`src/rtl/partial_scan_harness.sv`:
```
// partial_scan_harness: serial stimulus/capture wrapper around a flattened partial-extract module.
// Shifts a vector in LSB-first, applies it in parallel, waits LAT edges, captures and shifts the response out.
`default_nettype none

module partial_scan_harness #(
  parameter int N_IN  = 7,
  parameter int N_OUT = 5,
  parameter int LAT   = 2
) (
  input  logic              CLK,
  input  logic              ASYNCRESET,
  input  logic              start,
  input  logic              si,
  output logic [N_IN-1:0]   pin,
  input  logic [N_OUT-1:0]  pout,
  output logic              so,
  output logic              busy,
  output logic              done
);

  localparam int MAX_IO = (N_IN > N_OUT) ? N_IN : N_OUT;
  localparam int MAXV   = (MAX_IO > LAT) ? MAX_IO : LAT;
  localparam int CW     = $clog2(MAXV + 1);

  localparam logic [CW-1:0] IN_LAST  = CW'(N_IN - 1);
  localparam logic [CW-1:0] OUT_LAST = CW'(N_OUT - 1);
  localparam logic [CW-1:0] LAT_LAST = CW'(LAT - 1);

  typedef enum logic [2:0] {
    S_IDLE      = 3'd0,
    S_SHIFT_IN  = 3'd1,
    S_APPLY     = 3'd2,
    S_SHIFT_OUT = 3'd3,
    S_DONE      = 3'd4
  } state_t;

  state_t              state;
  logic [CW-1:0]       cnt;
  // Bit 0 of the input shift register would be shifted out on the load edge
  // anyway, so only the upper N_IN-1 bits are kept; the load edge appends si.
  logic [N_IN-2:0]     in_sr;
  logic [N_OUT-1:0]    out_sr;

  always_ff @(posedge CLK or posedge ASYNCRESET) begin
    if (ASYNCRESET) begin
      state  <= S_IDLE;
      cnt    <= '0;
      in_sr  <= '0;
      out_sr <= '0;
      pin    <= '0;
      so     <= 1'b0;
      busy   <= 1'b0;
      done   <= 1'b0;
    end else begin
      case (state)
        S_IDLE: begin
          cnt  <= '0;
          so   <= 1'b0;
          done <= 1'b0;
          if (start) begin
            state <= S_SHIFT_IN;
            busy  <= 1'b1;
          end
        end

        S_SHIFT_IN: begin
          in_sr <= {si, in_sr[N_IN-2:1]};
          if (cnt == IN_LAST) begin
            pin   <= {si, in_sr};
            cnt   <= '0;
            state <= S_APPLY;
          end else begin
            cnt <= cnt + CW'(1);
          end
        end

        S_APPLY: begin
          if (cnt == LAT_LAST) begin
            out_sr <= pout;
            so     <= pout[0];
            cnt    <= '0;
            state  <= S_SHIFT_OUT;
          end else begin
            cnt <= cnt + CW'(1);
          end
        end

        // so is a registered copy of out_sr[0] while shifting out
        S_SHIFT_OUT: begin
          out_sr <= {1'b0, out_sr[N_OUT-1:1]};
          if (cnt == OUT_LAST) begin
            so    <= 1'b0;
            done  <= 1'b1;
            cnt   <= '0;
            state <= S_DONE;
          end else begin
            so  <= out_sr[1];
            cnt <= cnt + CW'(1);
          end
        end

        S_DONE: begin
          done  <= 1'b0;
          busy  <= 1'b0;
          state <= S_IDLE;
        end

        default: begin
          state <= S_IDLE;
          cnt   <= '0;
          so    <= 1'b0;
          busy  <= 1'b0;
          done  <= 1'b0;
        end
      endcase
    end
  end

endmodule

`default_nettype wire

```
`config.mk`:
```
export PLATFORM = ihp-sg13g2
export DESIGN_NAME = partial_scan_harness
export DESIGN_NICKNAME = d
export VERILOG_FILES = /design/src/rtl/partial_scan_harness.sv
export SDC_FILE = /design/constraint.sdc
export NUM_CORES = 1
export LEC_CHECK = 0
export BUFFER_PORTS_ARGS = -buffer_cell sg13g2_buf_2
export CAP_MARGIN = 30
export CORE_ASPECT_RATIO = 1.25
export CORE_UTILIZATION = 45
export DETAILED_ROUTE_END_ITERATION = 12
export PLACE_DENSITY_LB_ADDON = 0.05
export SYNTH_ARGS = -nofsm -noshare
export SYNTH_HDL_FRONTEND = slang
export SYNTH_SLANG_ARGS = --single-unit
```
`constraint.sdc`:
```
create_clock -name CLK -period 1.2 [get_ports CLK]
set_input_delay 0.24 -clock CLK [delete_from_list [all_inputs] [get_ports CLK]]
set_output_delay 0.24 -clock CLK [all_outputs]
set_load 0.03 [all_outputs]
```
`ihp-sg13g2_excerpts/config.mk`:
```
# From ihp-sg13g2/config.mk (excerpt)
# A value set with ?= is a default, which the design's own settings replace.
export DONT_USE_CELLS += \
sg13g2_lgcp_1 \
sg13g2_sighold \
sg13g2_slgcp_1 \
sg13g2_dfrbp_2
export IO_PLACER_V ?= Metal2
export IO_PLACER_H ?= Metal3
export CORE_MARGIN ?= 17.5
export PLACE_DENSITY ?= 0.65
export MIN_ROUTING_LAYER    ?= Metal2
export MAX_ROUTING_LAYER    ?= Metal5
```
`ihp-sg13g2_excerpts/tech.lef`:
```
# From ihp-sg13g2/lef/sg13g2_tech.lef (excerpt)
LAYER Metal2
  TYPE ROUTING ;
  DIRECTION VERTICAL ;
  PITCH 0.48 ;
  WIDTH 0.20 ;
END Metal2
LAYER Metal3
  TYPE ROUTING ;
  DIRECTION HORIZONTAL ;
  PITCH 0.42 ;
  WIDTH 0.20 ;
END Metal3
LAYER Metal4
  TYPE ROUTING ;
  DIRECTION VERTICAL ;
  PITCH 0.48 ;
  WIDTH 0.20 ;
END Metal4
LAYER Metal5
  TYPE ROUTING ;
  DIRECTION HORIZONTAL ;
  PITCH 0.42 ;
  WIDTH 0.20 ;
END Metal5
# From ihp-sg13g2/lef/sg13g2_stdcell.lef (excerpt)
SITE CoreSite
  CLASS CORE ;
  SIZE 0.48 BY 3.78 ;
END CoreSite
```
`ihp-sg13g2_excerpts/setRC.tcl`:
```
# From ihp-sg13g2/setRC.tcl (excerpt)
# Resistance in kohm and capacitance in pF, per um of wire. Final timing uses extracted values instead.
set_layer_rc -layer Metal2 -resistance 2.53519E-03 -capacitance 1.69121E-04
set_layer_rc -layer Metal3 -resistance 1.54329E-03 -capacitance 1.82832E-04
set_layer_rc -layer Metal4 -resistance 6.31424E-04 -capacitance 1.66454E-04
set_layer_rc -layer Metal5 -resistance 6.84051E-04 -capacitance 8.57431E-05
set_wire_rc -signal -resistance 2.07259E-03 -capacitance 1.73072E-04
set_wire_rc -clock -resistance 2.48603E-03 -capacitance 1.44812E-04
```
`ihp-sg13g2_excerpts/cells.lib`:
```
/* An excerpt, not the whole library; the values are those that the flow read. It holds, for a
   selection of cell families, the type with the most instances after synthesis (run 1). Some cells
   of the worst setup path after synthesis (run 1) are included. Delay tables are given for some
   arcs of that path. The other tables are samples, cut to their first index points. Other cells,
   attributes and tables are omitted. */
/* ihp-sg13g2/lib/sg13g2_stdcell_typ_1p20V_25C.lib */
library (sg13g2_stdcell_typ_1p20V_25C) {
  delay_model : table_lookup;
  capacitive_load_unit (1,pf);
  leakage_power_unit : "1pW";
  time_unit : "1ns";
  voltage_unit : "1V";
  nom_temperature : 25;
  nom_voltage : 1.2;
  operating_conditions (sg13g2_stdcell_typ_1p20V_25C) {
    process : 1;
    temperature : 25;
    voltage : 1.2;
  }
  power_lut_template (POWER_7x7ds1) {
    variable_1 : input_transition_time;
    variable_2 : total_output_net_capacitance;
  }
  lu_table_template (TIMING_DELAY_7x7ds1) {
    variable_1 : input_net_transition;
    variable_2 : total_output_net_capacitance;
  }
  power_lut_template (passive_POWER_7x1ds1) {
    variable_1 : input_transition_time;
  }
  cell (sg13g2_and3_1) {
    area : 12.7008;
    pin (X) {
      direction : "output";
      function : "(A*B*C)";
      max_capacitance : 0.3;
      timing () {
        related_pin : "B";
        timing_sense : positive_unate;
        timing_type : combinational;
        cell_rise (TIMING_DELAY_7x7ds1) {
          index_1 ("0.0186, 0.0966, 0.174, 0.3294, 0.6408, 1.263, 2.5074");
          index_2 ("0.001, 0.0234, 0.039, 0.0648, 0.108, 0.18, 0.3");
          values ( \
            "0.0991048, 0.174572, 0.218677, 0.290269, 0.409874, 0.608918, 0.940411", \
            "0.129781, 0.205969, 0.250111, 0.321909, 0.441341, 0.640349, 0.971786", \
            "0.152556, 0.230409, 0.27465, 0.346648, 0.466386, 0.665333, 0.997062", \
            "0.186527, 0.267492, 0.311633, 0.383739, 0.503387, 0.701837, 1.03332", \
            "0.234867, 0.322889, 0.367178, 0.438386, 0.558913, 0.758174, 1.09012", \
            "0.300565, 0.402416, 0.448567, 0.520572, 0.640538, 0.838875, 1.17102", \
            "0.391261, 0.51569, 0.567002, 0.641074, 0.761564, 0.960369, 1.2917" \
          );
        }
      }
    }
    pin (A) {
      direction : "input";
      capacitance : 0.00253572;
      rise_capacitance : 0.0025286;
      fall_capacitance : 0.00254283;
    }
    pin (B) {
      direction : "input";
      capacitance : 0.00251441;
      rise_capacitance : 0.00255653;
      fall_capacitance : 0.00247229;
    }
    pin (C) {
      direction : "input";
      capacitance : 0.00252248;
      rise_capacitance : 0.00257661;
      fall_capacitance : 0.00246835;
    }
  }
  cell (sg13g2_dfrbpq_1) {
    area : 48.9888;
    cell_leakage_power : 510.516;
    pin (Q) {
      direction : "output";
      function : "IQ";
      max_capacitance : 0.3;
    }
    pin (CLK) {
      direction : "input";
      capacitance : 0.00276968;
      rise_capacitance : 0.00296935;
      fall_capacitance : 0.00253673;
      internal_power () {
        rise_power (passive_POWER_7x1ds1) {
          index_1 ("0.0186, 0.0966, 0.174");
          values ( \
            "0.0110468, 0.0106605, 0.0106869" \
          );
        }
      }
    }
    pin (D) {
      direction : "input";
      capacitance : 0.00141962;
      rise_capacitance : 0.00140953;
      fall_capacitance : 0.00142972;
    }
    pin (RESET_B) {
      direction : "input";
      capacitance : 0.00508666;
      rise_capacitance : 0.00509659;
      fall_capacitance : 0.00507838;
    }
    ff (IQ,IQN) {
      clear : "RESET_B'";
      clocked_on : "CLK";
      next_state : "D";
    }
  }
  cell (sg13g2_mux2_1) {
    area : 18.144;
    cell_leakage_power : 246.339;
    pin (X) {
      direction : "output";
      function : "(!S*A0)+(S*A1)";
      max_capacitance : 0.3;
      internal_power () {
        related_pin : "S";
        rise_power (POWER_7x7ds1) {
          index_1 ("0.0186, 0.0966");
          index_2 ("0.001, 0.0234, 0.039");
          values ( \
            "0.00907677, 0.00945737, 0.00948487", \
            "0.00898543, 0.00934673, 0.00940513" \
          );
        }
      }
    }
    pin (A0) {
      direction : "input";
      capacitance : 0.00278055;
      rise_capacitance : 0.00282301;
      fall_capacitance : 0.00273808;
    }
    pin (A1) {
      direction : "input";
      capacitance : 0.00288461;
      rise_capacitance : 0.0029269;
      fall_capacitance : 0.00284232;
    }
    pin (S) {
      direction : "input";
      capacitance : 0.00505031;
      rise_capacitance : 0.00509659;
      fall_capacitance : 0.00500403;
    }
  }
  cell (sg13g2_nand2b_2) {
    area : 14.5152;
    pin (Y) {
      direction : "output";
      function : "!(!A_N*B)";
      max_capacitance : 0.6;
      timing () {
        related_pin : "B";
        timing_sense : negative_unate;
        timing_type : combinational;
        cell_fall (TIMING_DELAY_7x7ds1) {
          index_1 ("0.0186, 0.0966, 0.174, 0.3294, 0.6408, 1.263, 2.5074");
          index_2 ("0.001, 0.0468, 0.078, 0.1296, 0.216, 0.36, 0.6");
          values ( \
            "0.0274965, 0.129096, 0.195818, 0.305778, 0.489816, 0.795967, 1.30659", \
            "0.0485484, 0.170376, 0.237851, 0.348011, 0.532262, 0.838785, 1.34963", \
            "0.0602434, 0.206255, 0.277839, 0.389677, 0.573805, 0.880281, 1.39175", \
            "0.0761152, 0.262702, 0.346226, 0.467526, 0.655995, 0.963397, 1.47363", \
            "0.099079, 0.347005, 0.453088, 0.598841, 0.810331, 1.13004, 1.64208", \
            "0.131598, 0.468002, 0.607383, 0.796731, 1.05601, 1.42521, 1.97253", \
            "0.178514, 0.631787, 0.824381, 1.07649, 1.41881, 1.88333, 2.53376" \
          );
        }
      }
    }
    pin (A_N) {
      direction : "input";
      capacitance : 0.00219968;
      rise_capacitance : 0.00223209;
      fall_capacitance : 0.00216728;
    }
    pin (B) {
      direction : "input";
      capacitance : 0.00561566;
      rise_capacitance : 0.00570838;
      fall_capacitance : 0.00552294;
    }
  }
  cell (sg13g2_nor2_1) {
    area : 7.2576;
    cell_leakage_power : 82.9235;
    pin (Y) {
      direction : "output";
      function : "!(A+B)";
      max_capacitance : 0.3;
    }
    pin (A) {
      direction : "input";
      capacitance : 0.00304068;
      rise_capacitance : 0.00301218;
      fall_capacitance : 0.00306918;
    }
    pin (B) {
      direction : "input";
      capacitance : 0.00291906;
      rise_capacitance : 0.00299277;
      fall_capacitance : 0.00284534;
    }
  }
  cell (sg13g2_o21ai_1) {
    area : 9.072;
    cell_leakage_power : 126.64;
    pin (Y) {
      direction : "output";
      function : "!((A1+A2)*B1)";
      max_capacitance : 0.3;
    }
    pin (A1) {
      direction : "input";
      capacitance : 0.00337155;
      rise_capacitance : 0.00346418;
      fall_capacitance : 0.00327892;
    }
    pin (A2) {
      direction : "input";
      capacitance : 0.0033406;
      rise_capacitance : 0.00352754;
      fall_capacitance : 0.00315366;
    }
    pin (B1) {
      direction : "input";
      capacitance : 0.00320963;
      rise_capacitance : 0.00329962;
      fall_capacitance : 0.00311964;
    }
  }
}
```
Yosys cells after proc, flatten, opt, wreduce, memory -nomap -nowiden

Index checks and enable logic that the tools add are counted.

Register bits: 27
Bits in latches: 0
RAM bits: 0
Memory bits (read-only): 0
Input port bits: 9
Output and inout port bits: 10
Word-level logic and storage cells: 52
Memories kept: 0

$add $sub $neg: 1
Multiply operators: 0
Divide/modulo/power cells: 0
Order comparisons: 0
Equality and inequality tests: 11
Shift-type cells: 0
Mux-type cells: 18
Bitwise gates (word level): 3
Reduce and logical (&&, ||, !) cells: 11

Operators with widths:

| cell                                           | number |
|---|---|
| one-hot mux 3 bit (4 select lines)             | 2 |
| 2-to-1 mux 3 bit                               | 7 |
| one-hot mux 5 bit (2 select lines)             | 1 |
| AND reduction 2 bit                            | 5 |
| == test 3 bit (second input constant)          | 3 |
| inequality test 2 bit (second input constant)  | 4 |
| == test 3 x 1 -> 1 bit (second input constant) | 2 |
| == test 3 x 2 -> 1 bit (second input constant) | 2 |
| 2-to-1 mux 5 bit                               | 1 |
| 2-to-1 mux 1 bit                               | 4 |
| one-hot mux 1 bit (2 select lines)             | 2 |
| AND reduction 4 bit                            | 1 |
| OR reduction 2 bit                             | 2 |
| adder 3 x 1 -> 3 bit (second input constant)   | 1 |
| logical NOT 3 bit                              | 1 |
| inverter 1 bit                                 | 3 |
| one-hot mux 1 bit (3 select lines)             | 1 |
| OR reduction 3 bit                             | 1 |
| nonzero test 2 bit                             | 1 |

Depth between registers and ports, before layout

Gate-level depths: netlist (run 1).

Depth in word-level cells: 4
Depth in mapped cells: 5
Depth with buffers taken out: 4

Least setup slack after synthesis (run 1)

Ideal clock, no wire load.

Kind: register -> register
Start point: reg state[0]
End point: reg pin[0]
Setup time: 0.122 ns
Data arrival time: 0.856 ns
Data required time: 1.078 ns
Path slack: 0.222 ns
Stages on the path, launching flop included: 6
Period minus slack after synthesis: 0.978 ns
Cells stage by stage: dfrbpq_1 > nand2b_2 > nor2_2 > and3_1 > buf_8 > mux2_1

Longest elaborated chain between the ends: 2

Ends and longest elaborated chain:

| what                          | line | source |
|---|---|---|
| from (decl)                   | 37   | `state_t state;` |
| from (signal assigned)        | 46   | `state <= S_IDLE;` |
| from (signal assigned)        | 61   | `state <= S_SHIFT_IN;` |
| from (signal assigned)        | 71   | `state <= S_APPLY;` |
| == test 3 x 1 -> 1 bit        | 55   | `case (state)` |
| AND reduction 2 bit (no line) | n/a  |  |
| to (signal assigned)          | 69   | `pin <= {si, in_sr};` |
| to (decl)                     | 14   | `output logic [N_IN-1:0] pin,` |

Every way passes these cells.
A chain may end at the register's enable or synchronous reset.

Final worst setup path (run 1)

Start point: reg state[2]
End point: reg pin[5]

The elaborated chain is that of the path after synthesis.

Cells and area after synthesis (run 1), for the excerpt's cell types

Instances and area:

| library cell     | number | total area (um2) |
|---|---|---|
| dfrbpq_1         | 26     | 1273.7 |
| mux2_1           | 22     | 399.2 |
| o21ai_1          | 9      | 81.6 |
| nor2_1           | 6      | 43.5 |
| nand2b_2         | 1      | 14.5 |
| and3_1           | 1      | 12.7 |
| other types (21) | 48     | 475.2 |
| total            | 113    | 2300.5 |

Cell delays on the worst setup path before layout (run 1)

Ideal clock, no wire load.

Kind: register -> register
Launch clock arrival: 0.0000 ns

Arc by arc:

| library cell | pins     | edges        | input slew (ns) | fanout | load capacitance (pF) | arc delay (ns) |
|---|---|---|---|---|---|---|
| dfrbpq_1     | CLK to Q | rise to rise | 0.0000          | 6      | 0.0228                | 0.2108 |
| nand2b_2     | B to Y   | rise to fall | 0.1009          | 3      | 0.0120                | 0.0788 |
| nor2_2       | B to Y   | fall to rise | 0.0614          | 8      | 0.0361                | 0.1555 |
| and3_1       | B to X   | rise to rise | 0.1663          | 1      | 0.0087                | 0.1770 |
| buf_8        | A to X   | rise to rise | 0.0562          | 7      | 0.0357                | 0.0878 |
| mux2_1       | S to X   | rise to fall | 0.0327          | 1      | 0.0014                | 0.1459 |

Data arrival time: 0.8558 ns
Data required time: 1.0776 ns
Path slack: 0.2218 ns

==> run metrics, run 1 <==
Worst Hold Class input pin to flop; max-fanout violation count 0; Synth Cell Area 2300 µm²; Pwr Total 3390 µW; TritonCTS clock tree built; hold path endpoint busy; Pins Over Slew Limit 0; Max Freq 983 MHz; vias 867; post-synth cell types 27; power per cell area 1330 nW/µm²; R2R cell count 4; H-tree depth 2; worst skew pair latency 190 ps; Hold Crit Start start; unrepaired setup endpoints after global routing false; routed length per instance 24.0 µm; FF+latch count, synth 26; Metal3 wire length 1380 µm; Area growth syn-to-layout 11.2%; total global routing overflow 0; Finished Layout Cells 144; Fin Hold WS 228 ps; Clock Pin Slew Worst Setup and Hold Paths 50 ps; final hold vios 0; Die H 115 µm; Core Area 4790 µm²; post_cts resized 0; Fin Setup TNS 0 ps; DP Wirelength 2620 µm; Final ANT Viol Nets 0; worst path arrival time 1090 ps; Syn Inst Count 113; Metal4 wire len 71 µm; die width 99.0 µm; remaining routing DRC violations 0; total wire length 3460 µm; initial antenna violation count 0; Hold Crit Depth 3; TritonCTS buffer count 5; top-count cell post-synth dfrbpq_1; Main synth FF type dfrbpq_1; setup bufs post-CTS 0; worst-margin pin slew 202 ps; ANT cells 0; Worst Skew 6.06 ps; Clock Tree Root buf_4; Final setup viols 0; CP Capture Type flop; Rel. slew slack 0.920; total of max-cap violations 0; Area after DPL 2470 µm²; Mapped Avg Cell Area 20.4 µm²; syn_nets 122; worst-path maximum fanout 7; largest net degree at the start of global routing 9; Clock Tree Buf Depth 2; share of layout cells above drive strength 1 0.208; Nets 153; first-pass GRT wire length 5690 µm; largest cells by area after synthesis dfrbpq_1 (55%), mux2_1 (17%), o21ai_1 (3.5%); maximum vdd drop 0.00607 V; synth cell count leaders dfrbpq_1 (26), mux2_1 (22), o21ai_1 (9); Rows 20; minimum clock period 1020 ps; hold_buf cts 0; sequential share of the synthesized area 0.554; critical path class flop to flop; I/O Buffers 18; vias in the first global route 916; CTS sink cnt 26; top cell type's share of synthesized area 0.554; GP Congestion 0.469; Final period util 0.847; leakage power 0.150 µW; First DRT Iteration DRCs 62; GRT Overall Usage 0.0474; Post-Place Cells 137; full die area 11,400 µm²; leading area contributor after synthesis dfrbpq_1; R2R setup slack 180 ps; CP startpoint kind flop; Top Ports 19; detailed-router iteration count before antenna repair 4; worst flop-to-flop path startpoint state[2]; WL Metal2 2010 µm; Starting Density 0.480; via density per instance 6.02; CP required 1280 ps; worst reg2reg path endpoint pin[5]; Synth warnings 1; status finished clean; Layout Cell Area excl Fill 2560 µm²; Tapcells 0
==> stage by stage <==
stage	utilization	setup slack, ps
2_1_floorplan	-	222
3_3_place_gp	0.517	204
3_5_place_dp	0.517	194
4_1_cts	0.534	179
5_1_grt	0.534	86.6
6_report	0.534	183
==> layout make-up <==
cell class | count | area (µm²)
Fill cell | 277 | 2230
Clock inverter | 2 | 10.9
Multi-Input combinational cell | 75 | 913
Clock buffer | 5 | 72.6
Sequential cell | 26 | 1270
Inverter | 5 | 27.2
Timing Repair Buffer | 31 | 261
==> cells by family after synthesis <==
logic type,Yosys count,share of synthesized area
simple gates,31,0.126
flops,26,0.554
mux,22,0.174
compound gates,21,0.0906
buf+inv,12,0.0497
xor+xnor,1,0.00631
==> cell usage in the layout (no fill, tap or decap), drive strengths merged <==
cell type   n
nand3       4
a21oi       5
and2        2
dfrbpq     26
a221oi      1
a21o        1
mux2       22
nor4        1
nand2       4
inv         7
nor3        2
nand3b      1
and3        1
buf        36
nor2b       4
xor2        1
nor2        7
a22oi       5
or2         1
nand2b      4
o21ai       9
==> flip-flops by register name (all words and copies together) (netlist names) <==
| register | count |
|---|---|
| out_sr | 4 |
| in_sr | 6 |
| pin | 7 |
| cnt | 3 |
| state | 3 |
| so | 1 |
| done | 1 |
| busy | 1 |
==> critical path: stages (launching register included) <==
cell and delay, ps:
dfrbpq_1 220, nand2b_2 140, nor2_2 80, and3_1 260, mux2_1 200
==> how the worst max path moves through the flow <==
stage,cells past startpoint,startpoint,slack (ps),end
floorplan,5,state[0],220,pin[0]
global placement,5,state[1],200,so
detailed placement,4,state[2],190,pin[6]
CTS,4,state[2],180,pin[5]
global route,5,state[1],90,so
finish,4,state[2],180,pin[5]
==> per-layer routing <==
layer | up-vias | part of all wire | track usage
Metal2 | 379 | 0.58 | 0.136
Metal5 | - | 0 | 0
Metal1 | 476 | - | -
Metal3 | 12 | 0.40 | 0.0633
Metal4 | 0 | 0.021 | 0
==> power breakdown <==
part,switching [µW],internal (µW)
Sequential,164,1730
Combinational,581,576
Clock,175,159
Total,920,2470
No activity file was read; power rests on OpenSTA's default activity.
==> inputs of run 2 (changes only) <==
Settings changed: ABC_AREA set to 1.
Clock period 1.2 ns to 1 ns, I/O delays scaled along.
==> run metrics, run 2 <==
Area growth syn-to-layout 16.8% (was 11.2%); worst skew pair latency 200 ps (was 190 ps); largest net degree at the start of global routing 9 (unchanged); I/O Buffers 18 (unchanged); maximum vdd drop 0.0119 V (was 0.00607 V); Final ANT Viol Nets 0 (unchanged); DP Wirelength 2640 µm (was 2620 µm); Hold Crit Depth 3 (unchanged); GRT Overall Usage 0.0494 (was 0.0474); flip-flop count of the largest register after layout 7 (unchanged); share of layout cells above drive strength 1 0.266 (was 0.208); internal power 2570 µW (was 2470 µW); Worst Hold Class input pin to flop (unchanged); total wire length 3510 µm (was 3460 µm); largest cells by area after synthesis dfrbpq_1 (57%), nand2_1 (12%), o21ai_1 (8.5%) (was dfrbpq_1 (55%), mux2_1 (17%), o21ai_1 (3.5%)); TritonCTS buffer count 5 (unchanged); Synth Cell Area 2250 µm² (was 2300 µm²); Syn Inst Count 139 (was 113); Starting Density 0.474 (was 0.480); top-count cell post-synth nand2_1 (was dfrbpq_1); Main synth FF type dfrbpq_1 (unchanged); Final period util 0.927 (was 0.847); Flop pwr share 0.579 (was 0.560); Clock power frac 0.117 (was 0.099); Clock Tree Buf Depth 2 (unchanged); hold_buf cts 0 (unchanged); Nets 186 (was 153); Metal4 wire len 30 µm (was 71 µm); Pwr Total 3630 µW (was 3390 µW); Clock Pin Slew Worst Setup and Hold Paths 50 ps (about the same); full die area 11,200 µm² (was 11,400 µm²); Mapped Avg Cell Area 16.2 µm² (was 20.4 µm²); sequential share of the synthesized area 0.565 (was 0.554); via density per instance 5.52 (was 6.02); Top Ports 19 (unchanged); most frequent cells in the layout nand2_1 (37), dfrbpq_1 (24), o21ai_1 (21), buf_2 (21), inv_1 (14) (was dfrbpq_1 (26), mux2_1 (22), buf_2 (20)); Die H 114 µm (was 115 µm); Sw Pwr 1050 µW (was 920 µW); vias 977 (was 867); leakage power 0.147 µW (was 0.150 µW); first-pass GRT wire length 5820 µm (was 5690 µm); commonest non-fill, non-tap cell in the layout nand2_1 (was dfrbpq_1); leading area contributor after synthesis dfrbpq_1 (unchanged); Reg with most FFs pin (unchanged); minimum clock period 927 ps (was 1020 ps); remaining routing DRC violations 0 (unchanged); top cell type's share of synthesized area 0.565 (was 0.554); CP required 1080 ps (was 1280 ps); Synth warnings 1 (unchanged); worst-path maximum fanout 8 (was 7); power per cell area 1380 nW/µm² (was 1330 nW/µm²); Core Area 4750 µm² (was 4790 µm²); Max Freq 1080 MHz (was 983 MHz); Pins Over Slew Limit 0 (unchanged); total of max-cap violations 0 (unchanged); routed length per instance 19.8 µm (was 24.0 µm); Slowest cell on crit path dfrbpq_1 (was and3_1); post-layout util 0.554 (was 0.534); Worst Skew 4.51 ps (was 6.06 ps); critical path class flop to flop (unchanged); post-synth cell types 20 (was 27); WL Metal2 2060 µm (was 2010 µm); R2R setup slack 70 ps (was 180 ps); R2R cell count 6 (was 4); detailed-router iteration count before antenna repair 4 (unchanged); Cell Chain, Critical Path inv_4 -> nand3_1 -> buf_2 -> buf_1 -> o21ai_1 -> o21ai_1 (was nand2b_2 -> nor2_2 -> and3_1 -> mux2_1); Tapcells 0 (unchanged); syn_nets 148 (was 122); initial antenna violation count 0 (unchanged); Worst path max stage delay 260 ps (about the same); GP Congestion 0.455 (was 0.469); final hold vios 0 (unchanged); Rel. slew slack 0.927 (was 0.920); total global routing overflow 0 (unchanged); status finished clean (unchanged); synth cell count leaders nand2_1 (38), dfrbpq_1 (26), o21ai_1 (21) (was dfrbpq_1 (26), mux2_1 (22), o21ai_1 (9)); vias in the first global route 977 (was 916); die width 98.3 µm (was 99.0 µm); Fin Setup TNS 0 ps (unchanged); CP startpoint kind flop (unchanged); Sw Ratio 0.290 (was 0.271); Comb pwr share 0.304 (was 0.342); First DRT Iteration DRCs 37 (was 62); TritonCTS clock tree built (unchanged); fillcell total 266 (was 277); Final setup viols 0 (unchanged); Clock Tree Root buf_4 (unchanged); worst path arrival time 1010 ps (was 1090 ps); FF+latch count, synth 26 (unchanged); worst-margin pin slew 182 ps (was 202 ps); Rows 20 (unchanged); CTS sink cnt 26 (unchanged); Crit path top cell by count o21ai_1; CP Capture Type flop (unchanged); Regs by FF count pin: 7 flops, in_sr: 6 flops, out_sr: 4 flops (unchanged); ANT cells 0 (unchanged); H-tree depth 2 (unchanged); max-fanout violation count 0 (unchanged); Metal3 wire length 1420 µm (was 1380 µm)
## run 2: cell types whose count changed in the layout (fill, tap and decap cells not counted), sizes merged, moves of 3 or more
cell / before / now
mux2: 22 / 2
nand3: 4 / 7
nand2: 4 / 40
inv: 7 / 17
a22oi: 5 / 0
buf: 36 / 40
a21oi: 5 / 2
o21ai: 9 / 21
## run 2: metal layers
layer   up-vias  part of all wire  track usage
Metal1      540                 -            -
Metal2      429              0.59        0.136
Metal3        8              0.40       0.0705
Metal4        0            0.0085            0
Metal5        -                 0            0
## run 2: worst paths after layout
| kind | startpoint | end |
|---|---|---|
| max in group asynchronous | ASYNCRESET | in_sr[5] |
| min in group asynchronous | ASYNCRESET | cnt[2] |
| worst max register to register | state[2] | out_sr[3] |
| worst min-delay path | pout[4] | out_sr[4] |
| worst max-delay path | state[2] | out_sr[3] |
| worst min register to register | pin[1] | pin[1] |
## run 2: power by group through the flow
stage | sequential [µW] | clock, µW | combinational, µW
global route | 2130 | 483 | 1250
floorplan | 2180 | 0 | 685
detailed placement | 2110 | 0 | 1050
global placement | 2100 | 0 | 1030
finish | 2100 | 425 | 1100
CTS | 2090 | 441 | 1050
## run 2: cells by family (layout without fill, tap and decap cells)
| logic type | Yosys count | after routing | synth area share |
|---|---|---|---|
| compound gates | 23 | 23 | 0.0926 |
| xor+xnor | 2 | 2 | 0.0129 |
| buf+inv | 19 | 57 | 0.0636 |
| mux | 2 | 2 | 0.0161 |
| flops | 26 | 26 | 0.565 |
| simple gates | 67 | 67 | 0.250 |
## run 2: repair_timing
item,in CTS,in global routing
setup endpoints to repair,0,13
hold endpoints to repair,0,0
gates resized for setup,0,6
setup buffers,0,5
## run 2: stage by stage
step	cells	worst slack, ps	hold slack, ps	area, µm²
4_1_cts	172	11.1	172	2560
3_3_place_gp	165	53.0	276	2480
6_report	177	72.8	178	2630
3_5_place_dp	165	25.6	281	2480
2_1_floorplan	139	145	268	2250
5_1_grt	177	-18.8	166	2630
## run 2: area by class of cell
type	count	area (µm²)	share of cell area
clock inverter	2	10.9	0.00414
clock buffer	5	72.6	0.0276
sequential	26	1280	0.485
inverter	15	98.0	0.0372
multi-input combinational	94	851	0.323
timing repair buffer	35	323	0.123
## run 2: worst max-delay path: cells and delay by family, from the launching register on
family / cells / cell delay (ps)
compound gates: 2 / 160
simple gates: 1 / 120
flops: 1 / 260
buf+inv: 3 / 280
==> inputs of run 3 (changes only) <==
Settings changed: CTS_BUF_LIST set to sg13g2_buf_8, RECOVER_POWER set to 50.
==> run metrics, run 3 (synthesis results as in run 2) <==
worst path arrival time 950 ps (was 1010 ps); TritonCTS clock tree built (unchanged); power per cell area 1440 nW/µm² (was 1380 nW/µm²); die width 98.3 µm (unchanged); Final period util 0.924 (was 0.927); Hold Crit Depth 3 (unchanged); DP Wirelength 2640 µm (unchanged); total of max-cap violations 0 (unchanged); via density per instance 5.45 (was 5.52); WL Metal2 2060 µm (about the same); initial antenna violation count 0 (unchanged); Cell Chain, Critical Path inv_4 -> nand3_1 -> buf_2 -> buf_1 -> o21ai_1 -> o21ai_1 (unchanged); CP startpoint kind flop (unchanged); Final setup viols 0 (unchanged); Clock Tree Buf Depth 2 (unchanged); share of layout cells above drive strength 1 0.226 (was 0.266); First DRT Iteration DRCs 27 (was 37); Metal3 wire length 1420 µm (about the same); Post-Place Cells 165 (unchanged); Pins Over Slew Limit 0 (unchanged); vias in the first global route 965 (was 977); CTS sink cnt 26 (unchanged); H-tree depth 2 (unchanged); minimum clock period 924 ps (was 927 ps); status finished clean (unchanged); worst flop-to-flop path startpoint state[2] (unchanged); Pwr Total 3830 µW (was 3630 µW); final hold vios 0 (unchanged); worst reg2reg path endpoint out_sr[3] (unchanged); Starting Density 0.474 (unchanged); Max Freq 1080 MHz (about the same); TritonCTS buffer count 5 (unchanged); ANT cells 0 (unchanged); leakage power 0.147 µW (about the same); Final ANT Viol Nets 0 (unchanged); Worst Hold Class input pin to flop (unchanged); routed length per instance 20.0 µm (was 19.8 µm); Setup WS pre-CTS 25.6 ps (unchanged); Top Metal Used Metal4 (unchanged); Rows 20 (unchanged); total wire length 3550 µm (was 3510 µm); flip-flop count of the largest register after layout 7 (unchanged); commonest non-fill, non-tap cell in the layout nand2_1 (unchanged); worst-margin pin slew 225 ps (was 182 ps); Nets 186 (unchanged); I/O Buffers 18 (unchanged); most frequent cells in the layout nand2_1 (37), dfrbpq_1 (25), o21ai_1 (21) (was nand2_1 (37), dfrbpq_1 (24), o21ai_1 (21), buf_2 (21), inv_1 (14)); critical path class flop to flop (unchanged); Rel. slew slack 0.910 (was 0.927); Slowest cell on crit path dfrbpq_1 (unchanged); hold_buf cts 0 (unchanged); hold path endpoint out_sr[4] (unchanged); Buf+Inv Stages, Crit Path 3 (unchanged); Regs by FF count pin: 7 flops, in_sr: 6 flops, out_sr: 4 flops (unchanged); detailed-router iteration count before antenna repair 4 (unchanged); remaining routing DRC violations 0 (unchanged); Metal4 wire len 60 µm (was 30 µm); GRT Overall Usage 0.0502 (was 0.0494); Worst Skew 3.17 ps (was 4.51 ps); Hold Crit Start pout[4] (unchanged); Clock Tree Root buf_8 (was buf_4); worst skew pair latency 150 ps (was 200 ps); Worst path max stage delay 250 ps (was 260 ps); total global routing overflow 0 (unchanged); GP Congestion 0.455 (unchanged); vias 965 (was 977); CP top delay family buffers and inverters (unchanged); CP required 1030 ps (was 1080 ps); first-pass GRT wire length 5860 µm (was 5820 µm); Die H 114 µm (unchanged); worst-path maximum fanout 8 (unchanged); R2R cell count 6 (unchanged); Top Ports 19 (unchanged); Final WS setup 75.6 ps (was 72.8 ps); max-fanout violation count 0 (unchanged); largest net degree at the start of global routing 9 (unchanged); maximum vdd drop 0.0141 V (was 0.0119 V); CP Capture Type flop (unchanged); Crit path top cell by count o21ai_1 (unchanged); R2R setup slack 80 ps (was 70 ps); Area growth syn-to-layout 18.0% (was 16.8%); Core Area 4750 µm² (unchanged); Finished Layout Cells 177 (unchanged); Tapcells 0 (unchanged); full die area 11,200 µm² (unchanged); Reg with most FFs pin (unchanged); Clock Pin Slew Worst Setup and Hold Paths 30 ps (was 50 ps)
run 3: cell count changes in the layout (fill, tap and decap cells not counted):
cell | previous run | this run
buf_2 | 21 | 16
dfrbpq_1 | 24 | 25
buf_1 | 11 | 17
buf_4 | 7 | 1
buf_8 | 1 | 6
dfrbpq_2 | 2 | 1
run 3: worst max path at each step:
stage / from / end / slack, ps / depth (start not counted)
after CTS: state[1] / out_sr[3] / 10 / 5
after detailed placement: state[1] / out_sr[3] / 30 / 5
final: state[2] / out_sr[3] / 80 / 6
after floorplan: ASYNCRESET / busy / 150 / 1
after global routing: state[2] / out_sr[3] / -20 / 6
after global placement: state[1] / out_sr[3] / 50 / 5
run 3: cell type report:
type                            count  area (µm²)
Multi-Input combinational cell     94         851
Clock buffer                        5         118
Inverter                           15        98.0
Fill cell                         261        2090
Clock inverter                      2        10.9
Sequential cell                    26        1280
Timing Repair Buffer               35         307
run 3: per-layer routing:
metal,track usage,up-vias
Metal1,-,539
Metal2,0.141,414
Metal3,0.0698,12
Metal4,0,0
Metal5,0,-
run 3: metrics by stage:
stage	utilization	hold WS, ps	instance area (µm²)	setup TNS, ps
6_report	0.560	235	2660	0
3_3_place_gp	0.521	276	2480	0
4_1_cts	0.548	233	2610	0
3_5_place_dp	0.521	281	2480	0
2_1_floorplan	-	268	2250	0
5_1_grt	0.560	231	2660	-26.4
run 3: worst register-to-register path, stage delays in order, from the launching register on:
cell and delay (ps):
dfrbpq_1 250, inv_4 40, nand3_1 120, buf_2 150, buf_1 90, o21ai_1 90
o21ai_1 70
run 3: where the power goes:
group	internal (µW)	switching (µW)
Sequential	1940	170
Clock	375	259
Combinational	438	651
Total	2750	1080
run 3: repair_timing:
action,4_1_cts,5_1_grt
gates resized for setup,0,5
setup endpoints to repair,0,10
setup buffers,0,5
